### src/rtl/column_pattern_scroller.sv
// Scrolling column-bitmap source for the flappy-bird playfield.
// Keeps a COLS-deep window of ROWS-bit columns (1 = wall, 0 = open). Each
// accepted step shifts the window toward column 0 and appends either an
// empty column or a pipe column whose opening comes from an 8-bit LFSR.
module column_pattern_scroller #(
  parameter int ROWS    = 16,
  parameter int COLS    = 8,
  parameter int GAP     = 4,
  parameter int SEL_W   = 3,
  parameter int SPACING = 3,
  parameter int PIPE_W  = 1
) (
  input  logic                     clk,
  input  logic                     rst,
  input  logic                     enable,
  input  logic                     step,
  input  logic                     seed_load,
  input  logic [7:0]               seed,
  input  logic [$clog2(COLS)-1:0]  rd_col,
  output logic [ROWS-1:0]          rd_data,
  output logic [ROWS-1:0]          front_col,
  output logic [SEL_W-1:0]         gap_sel,
  output logic                     new_pipe,
  output logic                     passed
);

  localparam int IDX_W   = $clog2(COLS);
  localparam int CNT_MAX = (SPACING > PIPE_W) ? SPACING : PIPE_W;
  localparam int CNT_W   = $clog2(CNT_MAX + 1);
  localparam logic [CNT_W-1:0] SPACE_LAST = CNT_W'(SPACING - 1);
  localparam logic [CNT_W-1:0] PIPE_LAST  = CNT_W'(PIPE_W - 1);

  typedef enum logic {SPACE = 1'b0, PIPE = 1'b1} state_t;

  // Wall column with a GAP-row opening starting at row s.
  function automatic logic [ROWS-1:0] pipe_column(input logic [SEL_W-1:0] s);
    logic [ROWS-1:0] hole;
    hole = {{(ROWS-GAP){1'b0}}, {GAP{1'b1}}};
    return ~(hole << s);
  endfunction

  // One Fibonacci shift: taps 7,5,4,3 feed bit 0.
  function automatic logic [7:0] lfsr_next(input logic [7:0] l);
    return {l[6:0], l[7] ^ l[5] ^ l[4] ^ l[3]};
  endfunction

  state_t            state_q, state_d;
  logic [CNT_W-1:0]  cnt_q, cnt_d;
  logic [7:0]        lfsr_q, lfsr_d;
  logic [SEL_W-1:0]  gap_sel_q, gap_sel_d;
  logic              new_pipe_q, new_pipe_d;
  logic              passed_q, passed_d;
  logic [ROWS-1:0]   ins_col;
  logic              ins_tag;
  logic              adv;

  logic [ROWS-1:0]   buf_q [COLS];
  logic [COLS-1:0]   tag_q;

  // A seed load takes the cycle; a step during it is dropped.
  assign adv = enable & step & ~seed_load;

  // Next-state: column generation, rhythm counter, LFSR and pulses.
  always_comb begin
    state_d    = state_q;
    cnt_d      = cnt_q;
    lfsr_d     = lfsr_q;
    gap_sel_d  = gap_sel_q;
    new_pipe_d = 1'b0;
    passed_d   = 1'b0;
    ins_col    = '0;
    ins_tag    = 1'b0;
    if (seed_load) begin
      // An all-zero seed would lock the LFSR, so substitute 1.
      lfsr_d = (seed == 8'h00) ? 8'h01 : seed;
    end else if (adv) begin
      passed_d = tag_q[0];
      if (state_q == SPACE) begin
        if (cnt_q == SPACE_LAST) begin
          cnt_d   = '0;
          state_d = PIPE;
        end else begin
          cnt_d = cnt_q + 1'b1;
        end
      end else begin
        if (cnt_q == '0) begin
          // First column of a pipe picks the opening from the pre-advance LFSR.
          gap_sel_d  = lfsr_q[SEL_W-1:0];
          new_pipe_d = 1'b1;
          lfsr_d     = lfsr_next(lfsr_q);
          ins_col    = pipe_column(lfsr_q[SEL_W-1:0]);
        end else begin
          ins_col    = pipe_column(gap_sel_q);
        end
        if (cnt_q == PIPE_LAST) begin
          ins_tag = 1'b1;
          cnt_d   = '0;
          state_d = SPACE;
        end else begin
          cnt_d = cnt_q + 1'b1;
        end
      end
    end
  end

  // FSM, LFSR and registered output pulses.
  always_ff @(posedge clk) begin
    if (rst) begin
      state_q    <= SPACE;
      cnt_q      <= '0;
      lfsr_q     <= 8'h01;
      gap_sel_q  <= '0;
      new_pipe_q <= 1'b0;
      passed_q   <= 1'b0;
    end else begin
      state_q    <= state_d;
      cnt_q      <= cnt_d;
      lfsr_q     <= lfsr_d;
      gap_sel_q  <= gap_sel_d;
      new_pipe_q <= new_pipe_d;
      passed_q   <= passed_d;
    end
  end

  // Column window: shift toward column 0 and append the new column.
  always_ff @(posedge clk) begin
    if (rst) begin
      for (int i = 0; i < COLS; i++) begin
        buf_q[i] <= '0;
      end
      tag_q <= '0;
    end else if (adv) begin
      for (int i = 0; i < COLS - 1; i++) begin
        buf_q[i] <= buf_q[i+1];
        tag_q[i] <= tag_q[i+1];
      end
      buf_q[COLS-1] <= ins_col;
      tag_q[COLS-1] <= ins_tag;
    end
  end

  generate
    if ((1 << IDX_W) == COLS) begin : g_rd_full
      assign rd_data = buf_q[rd_col];
    end else begin : g_rd_guard
      // Indices past the last column read as open space.
      always_comb begin
        rd_data = '0;
        if (int'(rd_col) < COLS) begin
          rd_data = buf_q[rd_col];
        end
      end
    end
  endgenerate

  assign front_col = buf_q[0];
  assign gap_sel   = gap_sel_q;
  assign new_pipe  = new_pipe_q;
  assign passed    = passed_q;

endmodule

### config.mk
export PLATFORM = asap7
export DESIGN_NAME = column_pattern_scroller
export DESIGN_NICKNAME = d
export VERILOG_FILES = /design/src/rtl/column_pattern_scroller.sv
export SDC_FILE = /design/constraint.sdc
export NUM_CORES = 1
export LEC_CHECK = 0
export BUFFER_PORTS_ARGS = -buffer_cell BUFx4_ASAP7_75t_R
export CAP_MARGIN = 20
export CORE_MARGIN = 1
export CORE_UTILIZATION = 64
export CORNER = TC
export CTS_CLUSTER_SIZE = 20
export DETAILED_ROUTE_END_ITERATION = 12
export PLACE_DENSITY_LB_ADDON = 0.15
export SYNTH_ARGS = -nofsm -noshare
export SYNTH_HDL_FRONTEND = slang
export SYNTH_SLANG_ARGS = --single-unit
### constraint.sdc
# times in ps, capacitances in fF
create_clock -name clk -period 510 [get_ports clk]
set_input_delay 76.5 -clock clk [delete_from_list [all_inputs] [get_ports clk]]
set_output_delay 76.5 -clock clk [all_outputs]
set_load 5 [all_outputs]
==> results of run 1 <==
## layout make-up
type	instances	area, sq um
Multi-Input combinational cell	416	43.0
Fill cell	726	39.7
Sequential cell	120	35.0
Timing Repair Buffer	58	5.95
Clock buffer	27	4.81
Inverter	106	4.67
Tap cell	86	2.51
Clock inverter	5	0.365
## cell usage in the layout (no fill, tap or decap), drive strengths merged
cell type / instances
OR2: 1
AO221: 2
OA21: 17
DFFHQN: 120
NOR2: 18
OAI22: 12
OR3: 78
XOR2: 2
XNOR2: 4
AO21: 30
NAND2: 76
BUF: 85
OR5: 1
INV: 111
AOI21: 3
AND2: 4
OR4: 12
OA211: 132
AND4: 2
OAI21: 11
AO32: 1
AND3: 4
AO22: 6
## cells by family after synthesis
kind of cell	after synthesis	synth area share, %
buffers and inverters	182	12.4
XOR/XNOR	6	1.08
flip-flops	120	39.3
AO/OA/AOI/OAI	214	27.4
AND/OR/NAND/NOR	196	19.8
## metrics by stage
| stage | power [mW] | worst slack, ps | cell area (sq um) | utilization [%] |
|---|---|---|---|---|
| finish | 0.717 | 87.3 | 96.3 | 70.8 |
| global route | 0.733 | 87.7 | 96.3 | 70.8 |
| CTS | 0.719 | 104 | 96.3 | 70.8 |
| detailed placement | 0.420 | 104 | 91.1 | 67.0 |
| global placement | 0.419 | 107 | 91.1 | 67.0 |
| floorplan | 0.405 | 170 | 89.0 | - |
## path summary, 6_finish.rpt
path,startpoint,endpoint,slack [ps],cells after the start
worst max-delay path,rd_col[1],rd_data[11],87,6
worst min-delay path,rst,cnt_q[1]$_SDFFE_PP0P_,20,2
worst max register to register,cnt_q[0]$_SDFFE_PP0P_,gap_sel[1]$_SDFFE_PP0P_,246,4
worst min register to register,tag_q[7]$_SDFFE_PP0P_,tag_q[7]$_SDFFE_PP0P_,56,1
## worst register-to-register path, stage by stage (launching register included)
cell and delay, ps:
DFFHQNx1 84, INVx1 27, OR5x1 84, NAND2x1 25, OA211x2 30
## sequential cells by signal (all words and copies together) (netlist names)
signal and cells:
lfsr_q 8, passed 1, buf_q 96, cnt_q 2, tag_q 8, state_q 1
new_pipe 1, gap_sel 3
## power by group
part	total (mW)	switching [mW]	internal, mW
combinational	0.107	0.0570	0.0501
sequential	0.305	0.00874	0.297
clock	0.305	0.112	0.193
## metal layers
metal	wire, um	track usage [%]	up-vias	share of wire [%]
M1	-	-	2468	-
M2	604	23.1	3431	36
M3	894	23.4	436	53
M4	153	2.82	49	9.0
M5	38	2.92	0	2.2
M6	0	0	0	0
M7	0	0	-	0
## cells in the mapped netlist, drive strengths merged (3+ instances only)
| master | instances |
|---|---|
| OAI21 | 11 |
| AO22 | 6 |
| BUF | 76 |
| NOR2 | 18 |
| XNOR2 | 4 |
| OAI22 | 12 |
| OA211 | 132 |
| AND3 | 4 |
| AND2 | 4 |
| NAND2 | 76 |
| INV | 106 |
| OA21 | 17 |
| OR3 | 78 |
| OR4 | 12 |
| DFFHQN | 120 |
| AO21 | 30 |
| AOI21 | 3 |
==> impl_metrics.env, run 1 <==
export IMPL_drv_cap=0
export IMPL_slowest_delay_ps=60
export IMPL_ys_seq_elements=120
export IMPL_post_drt_wl_per_cell_um=2.07
export IMPL_grt_pass1_wl_um=2700
export IMPL_viasPerCell=7.80
export IMPL_clock_root_buffer="BUFx4"
export IMPL_cts_setup_buffers=0
export IMPL_yosysTopAreaCell="DFFHQNx1"
export IMPL_crit_path_frequent_cell="BUFx4"
export IMPL_cts_made_buffers=17
export IMPL_diodes=0
export IMPL_worstSetupPathType="in2out"
export IMPL_antenna_left=0
export IMPL_yosysSeqAreaShare_pct=39.3
export IMPL_worst_path_buf_inv=3
export IMPL_peakVddDrop_v=0.00306
export IMPL_synth_area_sq_um=89.0
export IMPL_num_nets_final=735
export IMPL_cts_resized=0
export IMPL_crit_chain="BUFx4 -> INVx1 -> OA211x2 -> AO21x1 -> OA21x2 -> BUFx4"
export IMPL_fin_tns_setup_ps=0
export IMPL_setup_viol=0
export IMPL_drt_total_wl_um=1690
export IMPL_grt_pass1_vias=5773
export IMPL_fin_skew_ps=4.98
export IMPL_cts_tree="built"
export IMPL_end_kind="output pin"
export IMPL_start_util_pct=65.4
export IMPL_drc=0
export IMPL_cp_max_fo=41
export IMPL_hpwl_um=1120
export IMPL_synth_cells=718
export IMPL_grt_overflow_total=0
export IMPL_critical_path_required_ps=434
export IMPL_track_usage_pct=10.8
export IMPL_synth_top_area_share_pct=39.3
export IMPL_drive_gt1_share_pct=35.5
export IMPL_slowest_stage="OA211x2"
export IMPL_numPortBuffers=52
export IMPL_p_leak_nw=89.2
export IMPL_dieWidth_um=13.8
export IMPL_worstSkewPairLatency_ps=83
export IMPL_ys_flop_type="DFFHQNx1"
export IMPL_fmax_mhz=2370
export IMPL_synth_cell_types=29
export IMPL_status="finished clean"
export IMPL_syn_nets=734
export IMPL_worst_pin_slew_ps=176
export IMPL_dieArea_sq_um=190
export IMPL_core_region_area_sq_um=136
export IMPL_postCtsHoldBufs=0
export IMPL_drt_first_pass_iters=4
export IMPL_h_tree_depth=4
export IMPL_rows=43
export IMPL_start_kind="input pin"
export IMPL_crit_family="buffers and inverters"
export IMPL_via_count=6384
export IMPL_synthTopCellsByArea="DFFHQNx1 39%, OA211x2 17%, OR3x1 7.7%"
export IMPL_timing_hold_ws_ps=20.4
export IMPL_hold_class="in2reg"
export IMPL_clk_path_buf_depth=2
export IMPL_fin_cells=818
export IMPL_cts_clk_slew_worst_paths_ps=15
export IMPL_hold_violations=0
export IMPL_first_iter_violations=167
export IMPL_synthArstFlopShare_pct=0
export IMPL_relSlewSlack_pct=44.9
export IMPL_globalplace_congestion=0.565
export IMPL_syn2layout_area_growth_pct=8.21
export IMPL_min_period_ps=423
export IMPL_slew_violations=0
export IMPL_yosysWarnings=1
export IMPL_dieHeight_um=13.8
export IMPL_power_density_nw_per_um2=7450
export IMPL_synth_area_per_cell_sq_um=0.124
export IMPL_period_share_pct=82.9
export IMPL_rsz0062_at_grt="no"
export IMPL_numClockSinks=120
export IMPL_ios=53
export IMPL_grt_start_max_net_pins=72
export IMPL_arrival_ps=346
export IMPL_dpl_cell_count=786
(Power assumes the default switching activity.)
==> inputs of run 2 (changes only) <==
--- a/config.mk
+++ b/config.mk
@@ -8,7 +8,7 @@
 export BUFFER_PORTS_ARGS = -buffer_cell BUFx4_ASAP7_75t_R
 export CAP_MARGIN = 20
 export CORE_MARGIN = 1
-export CORE_UTILIZATION = 64
+export CORE_UTILIZATION = 60
 export CORNER = TC
 export CTS_CLUSTER_SIZE = 20
 export DETAILED_ROUTE_END_ITERATION = 12
==> constraint.sdc (replaced) <==
# times in ps, capacitances in fF
create_clock -name clk -period 420 [get_ports clk]
set_input_delay 63 -clock clk [delete_from_list [all_inputs] [get_ports clk]]
set_output_delay 63 -clock clk [all_outputs]
set_load 5 [all_outputs]
==> run 2 against run 1 <==
Compared with the run above:
- register-to-register slack got worse by 91 ps
- sequential power is 22% higher
- first-iteration DRC count up 51%
- die area rose by 5.7%
- wire length grew 2.2%
- global-route usage up 0.23 points
- final cell count grew 0.49%
- flip-flop and latch count did not move
- cell area up 0.21%
- critical path type unchanged
- largest power group unchanged
- highest routed layer unchanged
==> impl_metrics.env, run 2 (synthesis results as in run 1) <==
export IMPL_dieArea_sq_um=201
export IMPL_grt_pass1_wl_um=2810
export IMPL_crit_path_frequent_cell="BUFx4"
export IMPL_largest_reg_flops=96
export IMPL_via_count=6345
export IMPL_h_tree_depth=4
export IMPL_drv_cap=0
export IMPL_setup_viol=0
export IMPL_cts_made_buffers=17
export IMPL_r2r_end="gap_sel[1]$_SDFFE_PP0P_"
export IMPL_core_region_area_sq_um=144
export IMPL_worstSkewPairLatency_ps=83
export IMPL_drive_gt1_share_pct=35.7
export IMPL_cts_resized=0
export IMPL_numClockSinks=120
export IMPL_drt_first_pass_iters=4
export IMPL_end_kind="output pin"
export IMPL_min_path_cells=2
export IMPL_reg2regPathDepth=4
export IMPL_top_register="buf_q"
export IMPL_power_density_nw_per_um2=8960
export IMPL_arrival_ps=296
export IMPL_dieHeight_um=14.2
export IMPL_final_common_cell="OA211x2"
export IMPL_slowest_delay_ps=54
export IMPL_track_usage_pct=11.0
export IMPL_viasPerCell=7.72
export IMPL_post_drt_wl_per_cell_um=2.10
export IMPL_globalplace_congestion=0.547
export IMPL_status="finished clean"
export IMPL_clk_path_buf_depth=2
export IMPL_relSlewSlack_pct=48.2
export IMPL_numPortBuffers=52
export IMPL_timing_reg2reg_setup_slack_ps=154
export IMPL_start_util_pct=61.7
export IMPL_final_cell_mix="132 x OA211x2, 120 x DFFHQNx1, 105 x INVx1"
export IMPL_grt_start_max_net_pins=73
export IMPL_whs_endpoint="lfsr_q[5]$_SDFFE_PP0P_"
export IMPL_hold_class="in2reg"
export IMPL_rows=44
export IMPL_p_leak_nw=89.4
export IMPL_start_kind="input pin"
export IMPL_clock_root_buffer="BUFx4"
export IMPL_dieWidth_um=14.2
export IMPL_slowest_stage="OA211x2"
export IMPL_drt_total_wl_um=1730
export IMPL_final_area_sq_um=96.5
export IMPL_postCtsHoldBufs=0
export IMPL_worstSetupPathType="in2out"
export IMPL_cts_clk_slew_worst_paths_ps=15
export IMPL_ios=53
export IMPL_slew_violations=0
export IMPL_regToRegStartpoint="cnt_q[0]$_SDFFE_PP0P_"
export IMPL_grt_pass1_vias=5967
export IMPL_hpwl_um=1160
export IMPL_fin_tns_setup_ps=0
export IMPL_crit_chain="BUFx4 -> INVx1 -> OA211x2 -> AO21x1 -> OA21x2 -> BUFx4"
export IMPL_largest_registers="buf_q: 96 flops, lfsr_q: 8 flops, tag_q: 8 flops"
export IMPL_hold_start="seed[5]"
export IMPL_diodes=0
export IMPL_first_iter_violations=253
export IMPL_grt_overflow_total=0
export IMPL_place_area_sq_um=91.5
export IMPL_hold_violations=0
export IMPL_fmax_mhz=2790
export IMPL_rsz0062_at_grt="no"
export IMPL_cts_tree="built"
export IMPL_period_share_pct=85.4
export IMPL_cp_max_fo=25
export IMPL_critical_path_required_ps=357
export IMPL_min_period_ps=359
export IMPL_worst_pin_slew_ps=166
export IMPL_cts_setup_buffers=0
export IMPL_antenna_left=0
export IMPL_drc=0
export IMPL_num_nets_final=738
export IMPL_syn2layout_area_growth_pct=8.44
export IMPL_peakVddDrop_v=0.00328
export IMPL_fin_skew_ps=4.94
## run 2: changes by cell type in the layout (fill, tap and decap cells not counted), sizes merged
cell  previous run  this run
BUF             85        87
## run 2: how the worst max path moves through the flow
stage                     slack [ps]                  startpoint  cells after the start          end
final                             61                   rd_col[1]                      6  rd_data[13]
after global routing              54                   rd_col[1]                      6  rd_data[13]
after detailed placement          66                   rd_col[1]                      6  rd_data[13]
after CTS                         66  buf_q[0][14]$_SDFFCE_PN0P_                      5  rd_data[13]
after global placement            71                   rd_col[1]                      6  rd_data[12]
after floorplan                  107                   rd_col[1]                      7  rd_data[12]
## run 2: cell type report
class / instances / area, sq um
Fill cell: 773 / 47.8
Multi-Input combinational cell: 416 / 43.0
Sequential cell: 120 / 35.0
Timing Repair Buffer: 61 / 6.27
Inverter: 106 / 4.67
Clock buffer: 26 / 4.64
Tap cell: 88 / 2.57
Clock inverter: 5 / 0.365
## run 2: metal layers
layer | routed length (um) | global-route usage, % | vias up
M5 | 44 | 3.68 | 0
M7 | 0 | 0 | -
M6 | 0 | 0 | 0
M3 | 912 | 23.5 | 356
M4 | 146 | 3.00 | 45
M1 | - | - | 2473
M2 | 624 | 23.1 | 3471
## run 2: power by group
part           internal (mW)  switching (mW)
Sequential             0.360          0.0106
Combinational         0.0612          0.0694
Clock                  0.224           0.140
Total                  0.645           0.220
## run 2: stage by stage
stage / hold WS (ps) / total power, mW / std cells / setup WS [ps] / util (%)
after floorplan: 52.7 / 0.491 / 718 / 107 / -
after global placement: 55.1 / 0.509 / 791 / 71.4 / 63.4
after detailed placement: 55.6 / 0.510 / 791 / 66.4 / 63.4
after CTS: 3.28 / 0.866 / 822 / 66.2 / 66.9
after global routing: 2.93 / 0.884 / 822 / 54.4 / 66.9
final: 7.55 / 0.865 / 822 / 61.4 / 66.9
## run 2: worst max-delay path: cells and delay by family
family	cells	cell delay [ps]
AO/OA/AOI/OAI	3	106
buffers and inverters	3	116
